**src/rtl/cache_wr_sequencer.sv**
```systemverilog
// cache_wr_sequencer: steers USB3 read words into a two-page (2 x 128 word)
// cache RAM. Each burst starts with an optional header word that selects
// pack_type; the burst body is written to the current page and the page is
// closed (pkt_valid) when the burst ends or the page fills. Full pages are
// handed back by the reader through rd_release.
// Optional feature: define CACHE_WR_STATS_EN to add the drop_count output.
//
// Handshake: a word is offered when usb_rd_state == 6 (rd_active) and is
// always accepted that cycle; there is no back-pressure. Words that find no
// free page are dropped and flagged through the sticky overflow bit.
module cache_wr_sequencer (
    input  logic        wrclock,
    input  logic        rst_n,
    input  logic [3:0]  usb_rd_state,
    input  logic [31:0] data,
    input  logic        rd_release,
    input  logic        rd_page,
    output logic        wren,
    output logic [7:0]  wraddress,
    output logic [31:0] wrdata,
    output logic        pkt_valid,
    output logic        pkt_page,
    output logic [7:0]  pkt_len,
    output logic [3:0]  pack_type,
    output logic [1:0]  page_full,
    output logic        overflow,
`ifdef CACHE_WR_STATS_EN
    output logic [15:0] drop_count,
`endif
    output logic [2:0]  dbg_state
);

    // HDR is never held for a cycle: header evaluation happens in the IDLE
    // cycle that sees the first word. The encoding is kept so dbg_state
    // values stay stable for anything decoding them.
    typedef enum logic [2:0] {
        IDLE  = 3'd0,
        HDR   = 3'd1,
        BURST = 3'd2,
        DROP  = 3'd3,
        CLOSE = 3'd4
    } state_t;

    state_t      state;
    logic        cur;
    logic [7:0]  offset;
    logic [3:0]  cur_type;

    logic        rd_active;
    logic        hdr_match;
    logic [3:0]  hdr_type;
    logic        full_close;
    logic        close_now;
    logic        drop_now;
    logic [1:0]  set_mask;
    logic [1:0]  rel_mask;

    assign dbg_state = state;

    // Decode the incoming word and the page bookkeeping events of this cycle.
    always_comb begin
        rd_active  = (usb_rd_state == 4'd6);
        hdr_match  = ((data & 32'hFF0000FF) == 32'hFF0000FF);
        case (data[23:8])
            16'h0000: hdr_type = 4'd1;
            16'h000A: hdr_type = 4'd2;
            16'h0014: hdr_type = 4'd3;
            default:  hdr_type = 4'hF;
        endcase
        full_close = (state == BURST) && rd_active && (offset == 8'd127);
        close_now  = (state == CLOSE) || full_close;
        drop_now   = rd_active &&
                     (((state == IDLE) && page_full[cur]) || (state == DROP));
        set_mask   = 2'b00;
        if (close_now) set_mask = cur ? 2'b10 : 2'b01;
        rel_mask   = 2'b00;
        if (rd_release) rel_mask = rd_page ? 2'b10 : 2'b01;
    end

    // Sequencer FSM with registered RAM write port and packet descriptor.
    always_ff @(posedge wrclock or negedge rst_n) begin
        if (!rst_n) begin
            state     <= IDLE;
            cur       <= 1'b0;
            offset    <= 8'd0;
            cur_type  <= 4'd0;
            wren      <= 1'b0;
            wraddress <= 8'd0;
            wrdata    <= 32'd0;
            pkt_valid <= 1'b0;
            pkt_page  <= 1'b0;
            pkt_len   <= 8'd0;
            pack_type <= 4'd0;
            page_full <= 2'b00;
            overflow  <= 1'b0;
        end else begin
            wren      <= 1'b0;
            pkt_valid <= 1'b0;
            // A set and a release of the same page collide: set wins.
            page_full <= (page_full & ~rel_mask) | set_mask;
            if (drop_now) overflow <= 1'b1;

            case (state)
                IDLE: begin
                    if (rd_active) begin
                        if (page_full[cur]) begin
                            state <= DROP;
                        end else begin
                            state <= BURST;
                            if (hdr_match) begin
                                cur_type <= hdr_type;
                                offset   <= 8'd0;
                            end else begin
                                // No header: the word is payload at offset 0.
                                cur_type  <= 4'hE;
                                wren      <= 1'b1;
                                wraddress <= {cur, 7'd0};
                                wrdata    <= data;
                                offset    <= 8'd1;
                            end
                        end
                    end
                end
                BURST: begin
                    if (rd_active) begin
                        wren      <= 1'b1;
                        wraddress <= {cur, offset[6:0]};
                        wrdata    <= data;
                        // Page just filled: any further words of this burst
                        // are discarded in DROP until rd_active falls.
                        if (full_close) state <= DROP;
                        else            offset <= offset + 8'd1;
                    end else begin
                        state <= CLOSE;
                    end
                end
                DROP: begin
                    if (!rd_active) state <= IDLE;
                end
                CLOSE: begin
                    state <= IDLE;
                end
                default: begin
                    state <= IDLE;
                end
            endcase

            if (close_now) begin
                pkt_valid <= 1'b1;
                pkt_page  <= cur;
                pkt_len   <= full_close ? 8'd128 : offset;
                pack_type <= cur_type;
                cur       <= ~cur;
                offset    <= 8'd0;
            end
        end
    end

`ifdef CACHE_WR_STATS_EN
    // Saturating count of words discarded for lack of a free page.
    always_ff @(posedge wrclock or negedge rst_n) begin
        if (!rst_n) begin
            drop_count <= 16'd0;
        end else if (drop_now && (drop_count != 16'hFFFF)) begin
            drop_count <= drop_count + 16'd1;
        end
    end
`endif

endmodule

```
**config.mk**
```make
export PLATFORM = ihp-sg13g2
export DESIGN_NAME = cache_wr_sequencer
export DESIGN_NICKNAME = d
export VERILOG_FILES = /design/src/rtl/cache_wr_sequencer.sv
export SDC_FILE = /design/constraint.sdc
export NUM_CORES = 1
export LEC_CHECK = 0
export BUFFER_PORTS_ARGS = -buffer_cell sg13g2_buf_4
export CORE_ASPECT_RATIO = 1.25
export CORE_UTILIZATION = 37
export CTS_CLUSTER_SIZE = 8
export DETAILED_ROUTE_END_ITERATION = 7
export PLACE_DENSITY_LB_ADDON = 0.25
export SLEW_MARGIN = 20
export SYNTH_ARGS = -nofsm -noshare
export SYNTH_HDL_FRONTEND = slang
export SYNTH_SLANG_ARGS = --single-unit
```
**constraint.sdc**
```tcl
create_clock -name wrclock -period 1.1 [get_ports wrclock]
set_input_delay 0.11 -clock wrclock [delete_from_list [all_inputs] [get_ports wrclock]]
set_output_delay 0.11 -clock wrclock [all_outputs]
set_load 0.02 [all_outputs]
```
**ihp-sg13g2_excerpts/config.mk**
```make
# Some lines of ihp-sg13g2/config.mk
# The design's config.mk overrides what is set with ?=.
export DONT_USE_CELLS += \
sg13g2_lgcp_1 \
sg13g2_sighold \
sg13g2_slgcp_1 \
sg13g2_dfrbp_2
export CORE_MARGIN ?= 17.5
export PLACE_DENSITY ?= 0.65
export MIN_ROUTING_LAYER    ?= Metal2
export MAX_ROUTING_LAYER    ?= Metal5
```
**ihp-sg13g2_excerpts/tech.lef**
```lef
# Some lines of ihp-sg13g2/lef/sg13g2_tech.lef
LAYER Metal1
  TYPE ROUTING ;
  DIRECTION HORIZONTAL ;
  PITCH 0.42 ;
  WIDTH 0.16 ;
END Metal1
LAYER Metal2
  TYPE ROUTING ;
  DIRECTION VERTICAL ;
  PITCH 0.48 ;
  WIDTH 0.20 ;
END Metal2
LAYER Metal3
  TYPE ROUTING ;
  DIRECTION HORIZONTAL ;
  PITCH 0.42 ;
  WIDTH 0.20 ;
END Metal3
LAYER Metal4
  TYPE ROUTING ;
  DIRECTION VERTICAL ;
  PITCH 0.48 ;
  WIDTH 0.20 ;
END Metal4
LAYER Metal5
  TYPE ROUTING ;
  DIRECTION HORIZONTAL ;
  PITCH 0.42 ;
  WIDTH 0.20 ;
END Metal5
# Some lines of ihp-sg13g2/lef/sg13g2_stdcell.lef
SITE CoreSite
  CLASS CORE ;
  SIZE 0.48 BY 3.78 ;
END CoreSite
```
**ihp-sg13g2_excerpts/setRC.tcl**
```tcl
# Some lines of ihp-sg13g2/setRC.tcl
# Resistance in kohm and capacitance in pF, per um of wire. Final timing uses extracted values instead.
set_layer_rc -layer Metal2 -resistance 2.53519E-03 -capacitance 1.69121E-04
set_layer_rc -layer Metal3 -resistance 1.54329E-03 -capacitance 1.82832E-04
set_layer_rc -layer Metal4 -resistance 6.31424E-04 -capacitance 1.66454E-04
set_layer_rc -layer Metal5 -resistance 6.84051E-04 -capacitance 8.57431E-05
set_wire_rc -signal -resistance 2.07259E-03 -capacitance 1.73072E-04
set_wire_rc -clock -resistance 2.48603E-03 -capacitance 1.44812E-04
```
**ihp-sg13g2_excerpts/cells.lib**
```liberty
/* Parts of the Liberty data used for synthesis and timing (excerpt, values as in the source). It
   holds, for a selection of cell families, the type with the most instances after synthesis (run
   1). Some cells of the worst setup path after layout (run 1) are included. Delay tables are given
   for some arcs of that path, cut to the rows and columns near its slews and loads. Where several
   tables fit an arc's edges, the slowest sets its delay; tables that set no delay on this path are
   left out. Further tables are examples, with their first few index points only. Everything else is
   left out. */
/* ihp-sg13g2/lib/sg13g2_stdcell_typ_1p20V_25C.lib */
library (sg13g2_stdcell_typ_1p20V_25C) {
  delay_model : table_lookup;
  capacitive_load_unit (1,pf);
  leakage_power_unit : "1pW";
  time_unit : "1ns";
  voltage_unit : "1V";
  input_threshold_pct_fall : 50;
  input_threshold_pct_rise : 50;
  nom_temperature : 25;
  nom_voltage : 1.2;
  output_threshold_pct_fall : 50;
  output_threshold_pct_rise : 50;
  slew_lower_threshold_pct_fall : 20;
  slew_lower_threshold_pct_rise : 20;
  slew_upper_threshold_pct_fall : 80;
  slew_upper_threshold_pct_rise : 80;
  operating_conditions (sg13g2_stdcell_typ_1p20V_25C) {
    process : 1;
    temperature : 25;
    voltage : 1.2;
  }
  power_lut_template (POWER_7x7ds1) {
    variable_1 : input_transition_time;
    variable_2 : total_output_net_capacitance;
  }
  lu_table_template (TIMING_DELAY_7x7ds1) {
    variable_1 : input_net_transition;
    variable_2 : total_output_net_capacitance;
  }
  power_lut_template (passive_POWER_7x1ds1) {
    variable_1 : input_transition_time;
  }
  cell (sg13g2_buf_8) {
    area : 23.5872;
    pin (X) {
      direction : "output";
      function : "A";
      timing () {
        related_pin : "A";
        timing_sense : positive_unate;
        timing_type : combinational;
        cell_rise (TIMING_DELAY_7x7ds1) {
          index_1 ("0.0186, 0.0966");
          index_2 ("0.001, 0.1872, 0.312");
          values ( \
            "0.0558704, 0.128711, 0.172578", \
            "0.0936785, 0.167695, 0.211413" \
          );
        }
      }
    }
    pin (A) {
      direction : "input";
      capacitance : 0.00856578;
    }
  }
  cell (sg13g2_dfrbpq_1) {
    area : 48.9888;
    cell_leakage_power : 510.516;
    pin (Q) {
      direction : "output";
      function : "IQ";
    }
    pin (CLK) {
      direction : "input";
      capacitance : 0.00276968;
      internal_power () {
        rise_power (passive_POWER_7x1ds1) {
          index_1 ("0.0186, 0.0966, 0.174");
          values ( \
            "0.0110468, 0.0106605, 0.0106869" \
          );
        }
      }
    }
    pin (D) {
      direction : "input";
      capacitance : 0.00141962;
    }
    pin (RESET_B) {
      direction : "input";
      capacitance : 0.00508666;
    }
    ff (IQ,IQN) {
      clear : "RESET_B'";
      clocked_on : "CLK";
      next_state : "D";
    }
  }
  cell (sg13g2_dfrbpq_2) {
    area : 50.8032;
    pin (Q) {
      direction : "output";
      function : "IQ";
      timing () {
        related_pin : "CLK";
        timing_sense : non_unate;
        timing_type : rising_edge;
        cell_fall (TIMING_DELAY_7x7ds1) {
          index_1 ("0.0186, 0.0966, 0.174");
          index_2 ("0.001, 0.0468");
          values ( \
            "0.166796, 0.229169", \
            "0.204373, 0.266674", \
            "0.229688, 0.291984" \
          );
        }
      }
    }
    pin (CLK) {
      direction : "input";
      capacitance : 0.00277906;
    }
    pin (D) {
      direction : "input";
      capacitance : 0.00142328;
    }
    pin (RESET_B) {
      direction : "input";
      capacitance : 0.00513072;
    }
    ff (IQ,IQN) {
      clear : "RESET_B'";
      clocked_on : "CLK";
      next_state : "D";
    }
  }
  cell (sg13g2_mux2_1) {
    area : 18.144;
    cell_leakage_power : 246.339;
    pin (X) {
      direction : "output";
      function : "(!S*A0)+(S*A1)";
      timing () {
        related_pin : "S";
        timing_sense : negative_unate;
        timing_type : combinational;
        when : "(A0 * !A1)";
        cell_fall (TIMING_DELAY_7x7ds1) {
          index_1 ("0.0186, 0.0966");
          index_2 ("0.001, 0.0234");
          values ( \
            "0.138607, 0.204684", \
            "0.171992, 0.237997" \
          );
        }
      }
      internal_power () {
        related_pin : "S";
        rise_power (POWER_7x7ds1) {
          index_1 ("0.0186, 0.0966");
          index_2 ("0.001, 0.0234");
          values ( \
            "0.00907677, 0.00945737", \
            "0.00898543, 0.00934673" \
          );
        }
      }
    }
    pin (A0) {
      direction : "input";
      capacitance : 0.00278055;
    }
    pin (A1) {
      direction : "input";
      capacitance : 0.00288461;
    }
    pin (S) {
      direction : "input";
      capacitance : 0.00505031;
    }
  }
  cell (sg13g2_nand2_1) {
    area : 7.2576;
    cell_leakage_power : 81.2456;
    pin (Y) {
      direction : "output";
      function : "!(A*B)";
    }
    pin (A) {
      direction : "input";
      capacitance : 0.00288593;
    }
    pin (B) {
      direction : "input";
      capacitance : 0.00297812;
    }
  }
  cell (sg13g2_nor2_2) {
    area : 10.8864;
    pin (Y) {
      direction : "output";
      function : "!(A+B)";
      timing () {
        related_pin : "B";
        timing_sense : negative_unate;
        timing_type : combinational;
        cell_rise (TIMING_DELAY_7x7ds1) {
          index_1 ("0.0186, 0.0966");
          index_2 ("0.001, 0.0234");
          values ( \
            "0.0310609, 0.0993172", \
            "0.0515849, 0.133242" \
          );
        }
      }
    }
    pin (A) {
      direction : "input";
      capacitance : 0.00580332;
    }
    pin (B) {
      direction : "input";
      capacitance : 0.00560432;
    }
  }
  cell (sg13g2_or2_1) {
    area : 9.072;
    pin (X) {
      direction : "output";
      function : "(A+B)";
      timing () {
        related_pin : "B";
        timing_sense : positive_unate;
        timing_type : combinational;
        cell_rise (TIMING_DELAY_7x7ds1) {
          index_1 ("0.0186, 0.0966, 0.174");
          index_2 ("0.001, 0.0234");
          values ( \
            "0.0521907, 0.117816", \
            "0.0863646, 0.152687", \
            "0.107793, 0.174958" \
          );
        }
      }
    }
    pin (A) {
      direction : "input";
      capacitance : 0.00246875;
    }
    pin (B) {
      direction : "input";
      capacitance : 0.00229712;
    }
  }
  cell (sg13g2_or3_1) {
    area : 12.7008;
    pin (X) {
      direction : "output";
      function : "(A+B+C)";
      timing () {
        related_pin : "B";
        timing_sense : positive_unate;
        timing_type : combinational;
        cell_fall (TIMING_DELAY_7x7ds1) {
          index_1 ("0.0186, 0.0966");
          index_2 ("0.001, 0.0234");
          values ( \
            "0.128107, 0.203094", \
            "0.156272, 0.231527" \
          );
        }
      }
    }
    pin (A) {
      direction : "input";
      capacitance : 0.00259423;
    }
    pin (B) {
      direction : "input";
      capacitance : 0.00252763;
    }
    pin (C) {
      direction : "input";
      capacitance : 0.00240308;
    }
  }
}
```
== The excerpt's cells in the synthesized netlist (run 1) ==
{| class="wikitable"
|+ Instances and area
! library cell !! number !! area (um2)
|-
| dfrbpq_1 || 72 || 3,527.2
|-
| mux2_1 || 39 || 707.6
|-
| nand2_1 || 24 || 174.2
|-
| or3_1 || 4 || 50.8
|-
| or2_1 || 3 || 27.2
|-
| buf_8 || 2 || 47.2
|-
| other types (22) || 124 || 1,166.3
|-
| total || 268 || 5,700.5
|}

== Cell delays on the worst setup path of the routed design (run 1) ==
Extracted parasitics: loads include the wires, and delays are computed at the effective capacitance, not at the whole load.

* Path type: flip-flop to flip-flop
* Launch clock arrival: 0.3325 ns

{| class="wikitable"
|+ Arc by arc
! library cell !! pins !! transitions !! wire delay to the input (ns) !! input slew (ns) !! load (pF) !! cell delay (ns) !! arrival at the output (ns)
|-
| dfrbpq_2 || CLK->Q || rise->fall || 0.0000 || 0.0339 || 0.0141 || 0.1920 || 0.5245
|-
| or3_1 || B->X || fall->fall || 0.0001 || 0.0347 || 0.0101 || 0.1644 || 0.6890
|-
| or3_1 || C->X || fall->fall || 0.0002 || 0.0542 || 0.0085 || 0.1509 || 0.8400
|-
| nor2_2 || B->Y || fall->rise || 0.0000 || 0.0493 || 0.0073 || 0.0597 || 0.8998
|-
| or2_1 || B->X || rise->rise || 0.0001 || 0.0514 || 0.0144 || 0.1059 || 1.0057
|-
| buf_8 || A->X || rise->rise || 0.0002 || 0.0670 || 0.0778 || 0.1080 || 1.1139
|-
| buf_8 || A->X || rise->rise || 0.0027 || 0.0521 || 0.0270 || 0.0823 || 1.1989
|-
| mux2_1 || S->X || rise->fall || 0.0003 || 0.0277 || 0.0062 || 0.1579 || 1.3570
|}

* Arrival time: 1.3571 ns
* Required time: 1.3133 ns
* Path slack: -0.0438 ns

==> results.md, run 1 <==
- HP Class: input port to flop
- Layout area overhead: 54.1%
- N_diodes: 0
- Largest net degree at the start of global routing: 17
- IO Count: between 100 and 150
- Slew headroom: 0.918
- Antenna violations before repair: 0
- Worst Path Arrival: approximately 1400 ps
- Dpl cell area: 7750 µm²
- Fin crit share: 1.04
- CTS tree: done
- I/O Buffers: 100
- Chip width: 146 µm
- Worst Skew: ~2.6 ps
- Gate power share: 0.197
- Post-synthesis sequential area ratio: 0.619
- Gr ovfl total: 0
- Syn_nets: 308
- Mean Syn Cell Area: around 21 µm²
- Clock Sinks: 72
- First-pass GRT wire length: approximately 20000 µm
- Vias in the first global route: 2815
- Reg2reg start: dbg_state[2]
- WL Metal4: between 80 and 90 µm
- Worst Setup Start Kind: flop
- R2R setup slack: -40 ps
- Slowest CP cell: dfrbpq_2
- Net Sw Frac: 0.200
- Buf/Inv on CP: 2
- CP Depth: 7
- Final setup fails: 37
- Yosys warnings: 1
- Post-Synthesis Cells: 268
- DRT antenna net count: 0
- Post-synthesis cell type count: 28
- Register-to-Register Path Depth: 7
- Total CTS buffers: 17
- Clock root buffer: buf_4
- Worst Tran Pin Value: slightly above 200 ps
- Pwr Total: 7.88 mW
- Critical-path cell list: or3_1 -> or3_1 -> nor2_2 -> or2_1 -> buf_8 -> buf_8 -> mux2_1
- Max IR drop VDD: around 13000 µV
- CP top delay family: simple AND/OR/NAND/NOR gates
- Clock buffer depth: 2
- First drt pass iteration count: 4
- Wl on Metal2: approximately 7100 µm
- Unrepaired setup endpoints after global routing: yes
- Part of the power in the clock network: 0.242
- DR vias: 2628
- Routed WL per cell: between 20 and 30 µm
- Commonest non-fill, non-tap cell in the layout: buf_4
- H-tree levels: 4
- Gr usage total: 0.0703
- Post-route cell area: 8780 µm²
- DRT iter0 DRCs: about 120
- CP startpoint: dbg_state[2]
- Status: finished, violations left
- # Taps: 0
- Violated checks: max-fanout violations, negative setup slack
- Gpl congestion: around 0.53
- Floorplan row count: 36
- Crit-path max cell delay: approximately 190 ps
- Most frequent cells in the layout: buf_4 (105), dfrbpq_1 (69), buf_1 (56)
- Skew-Pair Late Insertion Delay: 330 ps
- PD cells: about 900 nW/µm²
- Max cap viols: 0
- Worst Setup EP: wrdata[27]
- Final min period: about 1100 ps
- Post-layout net count: 518
- Reg2reg end: wrdata[27]
- Core region area: 15000 µm²
- Req. time, crit path: around 1300 ps
- Power Internal: 6.31 mW
- DR WL Metal3: around 5400 µm
- P_sw: 1.57 mW
- Die ar.: around 25000 µm²
- Post-detail-place hpwl: 9720 µm
- Setup CP Type: flop to flop
- Seq cells post-synth: 72
- Die Ht: about 170 µm
- Critical-path maximum fanout: 7
- Vias per std cell: roughly 5.4
- WL final: about 13000 µm
- Max-fanout violation count: 1
- Clk pin slew, worst setup/hold paths: around 30 ps
- Setup WS post-layout: -43.8 ps
- Leakage dissipation: roughly 470 nW
- Drt drc: 0
- Critical path capture point type: flop
- Sequential Power Share: 0.561
- Share of layout cells above drive strength 1: 0.318
- Maximum clock rate: 874 MHz
- Hold Violations, Final: 0
- Cell Area, Synth: 5700 µm²
- Initial core utilization: 0.379
- Pins Over Slew Limit: 0
==> state kept, by name, summed over array words and instances, names as in the netlist <==
name and count:
wrdata 32, offset 8, pkt_len 8, wraddress 8, cur_type 3, dbg_state 3
pack_type 3, page_full 2, cur 1, overflow 1, pkt_page 1, pkt_valid 1
wren 1
==> final cells by class <==
cell class	instances	area, µm²
Inverter	11	59.9
Fill cell	778	6240
Multi-Input combinational cell	174	2010
Sequential cell	72	3530
Timing Repair Buffer	202	2690
Clock buffer	24	443
Clock inverter	8	43.5
==> worst reg2reg max path, delay by kind of cell (launching register included) <==
family	cells	stage delay (ps)
buf+inv	2	200
flops	1	190
simple gates	4	480
mux	1	160
==> routing by layer <==
metal / track usage / vias to the layer above / share of wire
Metal1: - / 1444 / -
Metal2: 0.183 / 1164 / 0.56
Metal3: 0.107 / 20 / 0.43
Metal4: 0 / 0 / 0.0069
Metal5: 0 / - / 0
==> how the worst min path moves through the flow <==
stage               cells past startpoint            to        start
finish                                  3  page_full[0]      rd_page
global placement                        2   cur_type[0]  cur_type[0]
detailed placement                      2   cur_type[0]  cur_type[0]
floorplan                               0   cur_type[0]        rst_n
CTS                                     3  page_full[0]      rd_page
global route                            3  page_full[1]      rd_page
==> power groups by stage <==
stage          combinational [mW]  sequential [mW]  clock (mW)
3_5_place_dp                 1.50             4.46           0
4_1_cts                      1.56             4.43        1.96
6_report                     1.55             4.42        1.91
5_1_grt                      1.65             4.47        2.06
3_3_place_gp                 1.48             4.46           0
2_1_floorplan               0.351             4.69           0
==> stage by stage <==
stage | cells | setup TNS [ps] | utilization | setup WS (ps) | hold slack, ps
after global routing | 491 | -5550 | 0.585 | -126 | 6.43
after global placement | 427 | -896 | 0.516 | -36.3 | 274
final | 491 | -1170 | 0.585 | -43.8 | 17.7
after CTS | 491 | -1440 | 0.582 | -49.8 | 7.85
after floorplan | 268 | -2160 | - | -78.9 | 207
after detailed placement | 427 | -1400 | 0.516 | -60.1 | 275
==> cell families after synthesis <==
| family | count (synthesis) | synth area share |
|---|---|---|
| and+or+nand+nor | 86 | 0.139 |
| DFF | 72 | 0.619 |
| AOI/OAI and AO/OA | 48 | 0.0833 |
| muxes | 39 | 0.124 |
| buffers and inverters | 22 | 0.0325 |
| xor gates and xnor gates | 1 | 0.00255 |
==> cell usage after synthesis, drive strengths merged <==
cell type	instances	area (µm²)
dfrbpq	72	3530
mux2	39	708
nand2	25	185
o21ai	22	200
a21oi	12	114
nand2b	12	109
buf	11	125
inv	11	59.9
nor2	10	72.6
a22oi	9	97.6
nand4	8	87.1
nor3	7	70.8
a21o	5	63.5
nor4	5	76.2
nand3	4	36.3
nor2b	4	36.3
or3	4	50.8
and2	3	27.2
or2	3	27.2
nand3b	1	12.7
xnor2	1	14.5
==> what timing repair did <==
item,4_1_cts,5_1_grt
pin swaps,0,3
gates resized for setup,4,8
endpoints found under the hold margin,29,0
hold buffers,27,0
setup endpoints to repair,39,65
setup buffers,5,1
Power figures use the tool's default switching activity.
==> inputs of run 2 (changes only) <==
--- a/config.mk
+++ b/config.mk
@@ -5,7 +5,9 @@
 export SDC_FILE = /design/constraint.sdc
 export NUM_CORES = 1
 export LEC_CHECK = 0
+export ABC_AREA = 1
 export BUFFER_PORTS_ARGS = -buffer_cell sg13g2_buf_4
+export CAP_MARGIN = 20
 export CORE_ASPECT_RATIO = 1.25
 export CORE_UTILIZATION = 37
 export CTS_CLUSTER_SIZE = 8
==> run 2 against run 1 <==
  * The run still ends with max-fanout violations, negative setup slack unresolved
  * Worst setup slack better by 22 ps
  * Global-route usage is 0.11 points higher
  * Fmax is 2.0% higher
  * Synthesized area is 3.3% higher
  * Count of clock-buffer cells in the layout is 7 lower
  * Die area is 2.6% higher
  * Worst hold slack better by 4.9 ps
  * Clock power is 5% lower
  * Combinational power is 60% higher
  * Sequential cell count stayed put
==> results.md, run 2 <==
- Floorplan row count: 36 (unchanged)
- Top post-synthesis cells by count: nand2_1 (92), dfrbpq_1 (72), o21ai_1 (50), inv_1 (49), a21oi_1 (16) (was dfrbpq_1 (72), mux2_1 (39), nand2_1 (24), o21ai_1 (22), nand2b_1 (12))
- Antenna violations before repair: 0 (unchanged)
- DRT antenna net count: 0 (unchanged)
- Ys flop type: dfrbpq_1 (unchanged)
- Slowest CP cell: dfrbpq_1 (was dfrbpq_2)
- Most numerous cell in the Yosys netlist: nand2_1 (was dfrbpq_1)
- Sequential Power Share: 0.542 (was 0.561)
- Cell Area, Synth: 5890 µm² (was 5700 µm²)
- Critical path capture point type: flop (unchanged)
- Reg2reg start: dbg_state[2] (unchanged)
- Slew headroom: 0.911 (was 0.918)
- Placed cell count: 530 (was 427)
- Most frequent cells in the layout: buf_4 (108), nand2_1 (87), dfrbpq_1 (69) (was buf_4 (105), dfrbpq_1 (69), buf_1 (56))
- First-pass GRT wire length: 20600 µm (was 19700 µm)
- Post-synthesis sequential area ratio: 0.599 (was 0.619)
- Setup CP Type: flop to flop (unchanged)
- Gpl congestion: 0.568 (was 0.530)
- Gr ovfl total: 0 (unchanged)
- Worst Tran Pin Value: 223 ps (was 204 ps)
- Fin crit share: 1.02 (was 1.04)
- Net Sw Frac: 0.238 (was 0.200)
- Critical-path maximum fanout: 8 (was 7)
- Gate power share: 0.264 (was 0.197)
- R2R setup slack: -20 ps (was -40 ps)
- Post-synth top area share: 0.599 (was 0.619)
- Part of the power in the clock network: 0.194 (was 0.242)
- I/O Buffers: 100 (unchanged)
- Die ar.: 26000 µm² (was 25400 µm²)
- Worst Setup Start Kind: flop (unchanged)
- DRT iter0 DRCs: 124 (was 122)
- CTS tree: done (unchanged)
- Layout area overhead: 53.4% (was 54.1%)
- Post-route cell area: 9030 µm² (was 8780 µm²)
- PD cells: 1040 nW/µm² (was 897 nW/µm²)
- WL final: 13400 µm (was 12600 µm)
- Vias per std cell: 5.09 (was 5.35)
- Worst hold path cell count: 4 (was 3)
- Power Internal: 7.16 mW (was 6.31 mW)
- Dpl cell area: 7890 µm² (was 7750 µm²)
- Skew-Pair Late Insertion Delay: 330 ps (about the same)
- Die Ht: 176 µm (was 174 µm)
- Worst Path Arrival: 1320 ps (was 1360 ps)
- DR vias: 3028 (was 2628)
- Setup WS post-layout: -21.5 ps (was -43.8 ps)
- Routed WL per cell: 22.5 µm (was 25.6 µm)
- Mean Syn Cell Area: 16.3 µm² (was 21.3 µm²)
- Fillers: 823 (was 778)
- Synth top area cells: dfrbpq_1 (60%), nand2_1 (11%), o21ai_1 (7.7%), inv_1 (4.5%), a21oi_1 (2.5%) (was dfrbpq_1 (62%), mux2_1 (12%), o21ai_1 (3.5%), nand2_1 (3.1%), nand2b_1 (1.9%))
- Largest Register: wrdata (unchanged)
- Post-Synthesis Cells: 361 (was 268)
- Leakage dissipation: 462 nW (was 471 nW)
- N_diodes: 0 (unchanged)
- Chip width: 148 µm (was 146 µm)
- Final min period: 1120 ps (was 1140 ps)
- Largest register FFs: 32 (unchanged)
- Critical-path cell list: inv_2 -> nand3b_1 -> buf_4 -> inv_2 -> nand3_1 -> nand2_2 -> buf_1 -> buf_4 -> nand2_1 -> o21ai_1 (was or3_1 -> or3_1 -> nor2_2 -> or2_1 -> buf_8 -> buf_8 -> mux2_1)
- Yosys warnings: 1 (unchanged)
- Hold Violations, Final: 0 (unchanged)
- Drt drc: 0 (unchanged)
- Req. time, crit path: 1300 ps (was 1310 ps)
- Final setup fails: 12 (was 37)
- Pins Over Slew Limit: 0 (unchanged)
- Fin Hold WS: 22.5 ps (was 17.7 ps)
- Clock Sinks: 72 (unchanged)
- Clk pin slew, worst setup/hold paths: 30 ps (about the same)
- Maximum clock rate: 892 MHz (was 874 MHz)
- Gr usage total: 0.0715 (was 0.0703)
- Commonest non-fill, non-tap cell in the layout: buf_4 (unchanged)
- Clock buffer depth: 2 (unchanged)
- Initial core utilization: 0.385 (was 0.379)
- Non-Filler Instances: 595 (was 491)
- Core region area: 15300 µm² (was 15000 µm²)
- Reg2reg end: wrdata[24] (was wrdata[27])
- Clock root buffer: buf_4 (unchanged)
- Seq cells post-synth: 72 (unchanged)
- P_sw: 2.24 mW (was 1.57 mW)
- Hold EP: wrdata[6] (was page_full[0])
- # Taps: 0 (unchanged)
- Max IR drop VDD: 15500 µV (was 13200 µV)
- Share of layout cells above drive strength 1: 0.297 (was 0.318)
- First drt pass iteration count: 4 (unchanged)
- Violated checks: max-fanout violations, negative setup slack (unchanged)
- Syn_nets: 401 (was 308)
- Unrepaired setup endpoints after global routing: yes (unchanged)
- Final Core Density: 0.591 (was 0.585)
- Post-layout net count: 629 (was 518)
- Max-fanout violation count: 1 (unchanged)
- IO Count: 101 (unchanged)
- CP top delay family: buffers and inverters (was simple AND/OR/NAND/NOR gates)
- Buf/Inv on CP: 5 (was 2)
- Post-synthesis cell type count: 24 (was 28)
- HP Class: input port to flop (unchanged)
- Vias in the first global route: 3180 (was 2815)
- Status: finished, violations left (unchanged)
- Worst Skew: 4.47 ps (was 2.61 ps)
- Max cap viols: 0 (unchanged)
- Largest area contributor in the netlist: dfrbpq_1 (unchanged)
- H-tree levels: 4 (unchanged)
- Largest net degree at the start of global routing: 17 (unchanged)
- Crit-path max cell delay: 180 ps (was 190 ps)
- Register-to-Register Path Depth: 10 (was 7)
- Final TNS setup: -85.6 ps (was -1170 ps)
- Min-delay src: data[6] (was rd_page)
- Total CTS buffers: 17 (unchanged)
- Post-detail-place hpwl: 10300 µm (was 9720 µm)
## run 2: cell count changes in the layout (fill, tap and decap cells not counted), sizes merged, moves of 8 or more
cell    delta
nand2     +73
inv       +43
mux2      -39
o21ai     +28
buf       +11
nand3     +10
a22oi      -8
nand2b     -8
## run 2: cell families after synthesis
logic type	Yosys count	synth area share
AO/OA/AOI/OAI	67	0.104
buffers and inverters	69	0.0847
flip-flops	72	0.599
AND/OR/NAND/NOR	153	0.213
## run 2: layer usage
| layer | vias up | routed length, µm | track usage |
|---|---|---|---|
| Metal1 | 1672 | - | - |
| Metal2 | 1330 | 7480 | 0.179 |
| Metal3 | 26 | 5760 | 0.113 |
| Metal4 | 0 | 121 | 0 |
| Metal5 | - | 0 | 0 |
## run 2: area by class of cell
class | count | area (µm²) | share of cell area
clock buffer | 17 | 392 | 0.0434
clock inverter | 8 | 43.5 | 0.00482
inverter | 54 | 319 | 0.0354
multi-input combinational | 220 | 1920 | 0.213
sequential | 72 | 3530 | 0.391
timing repair buffer | 224 | 2820 | 0.312
## run 2: through the flow
| step | power (mW) | worst slack [ps] |
|---|---|---|
| floorplan | 6.05 | 12.4 |
| global placement | 7.47 | -132 |
| detailed placement | 7.51 | -163 |
| CTS | 9.43 | -52.7 |
| global route | 9.87 | -100 |
| finish | 9.39 | -21.5 |
## run 2: timing repair
item | 4_1_cts | 5_1_grt
gates resized for setup | 9 | 19
setup endpoints to repair | 52 | 68
setup buffers | 2 | 7
pin swaps | 5 | 9
endpoints found under the hold margin | 29 | 3
hold buffers | 28 | 3
## run 2: worst min-delay path: cells and delay by family
kind | cells | cell delay [ps]
buf+inv | 3 | 150
compound gates | 1 | 50
## run 2: how the worst max path moves through the flow
| stage | startpoint | to | slack [ps] | depth (start not counted) |
|---|---|---|---|---|
| CTS | dbg_state[2] | wraddress[4] | -50 | 9 |
| detailed placement | usb_rd_state[3] | wrdata[12] | -160 | 11 |
| finish | dbg_state[2] | wrdata[24] | -20 | 10 |
| global route | dbg_state[2] | wrdata[12] | -100 | 11 |
| floorplan | dbg_state[1] | wraddress[0] | 10 | 10 |
| global placement | usb_rd_state[3] | wraddress[4] | -130 | 11 |
## run 2: power by group through the flow
stage	logic (mW)	registers, mW	clock network (mW)
5_1_grt	2.69	5.18	1.99
6_report	2.48	5.09	1.82
4_1_cts	2.46	5.10	1.87
3_3_place_gp	2.34	5.13	0
3_5_place_dp	2.39	5.12	0
2_1_floorplan	0.549	5.50	0
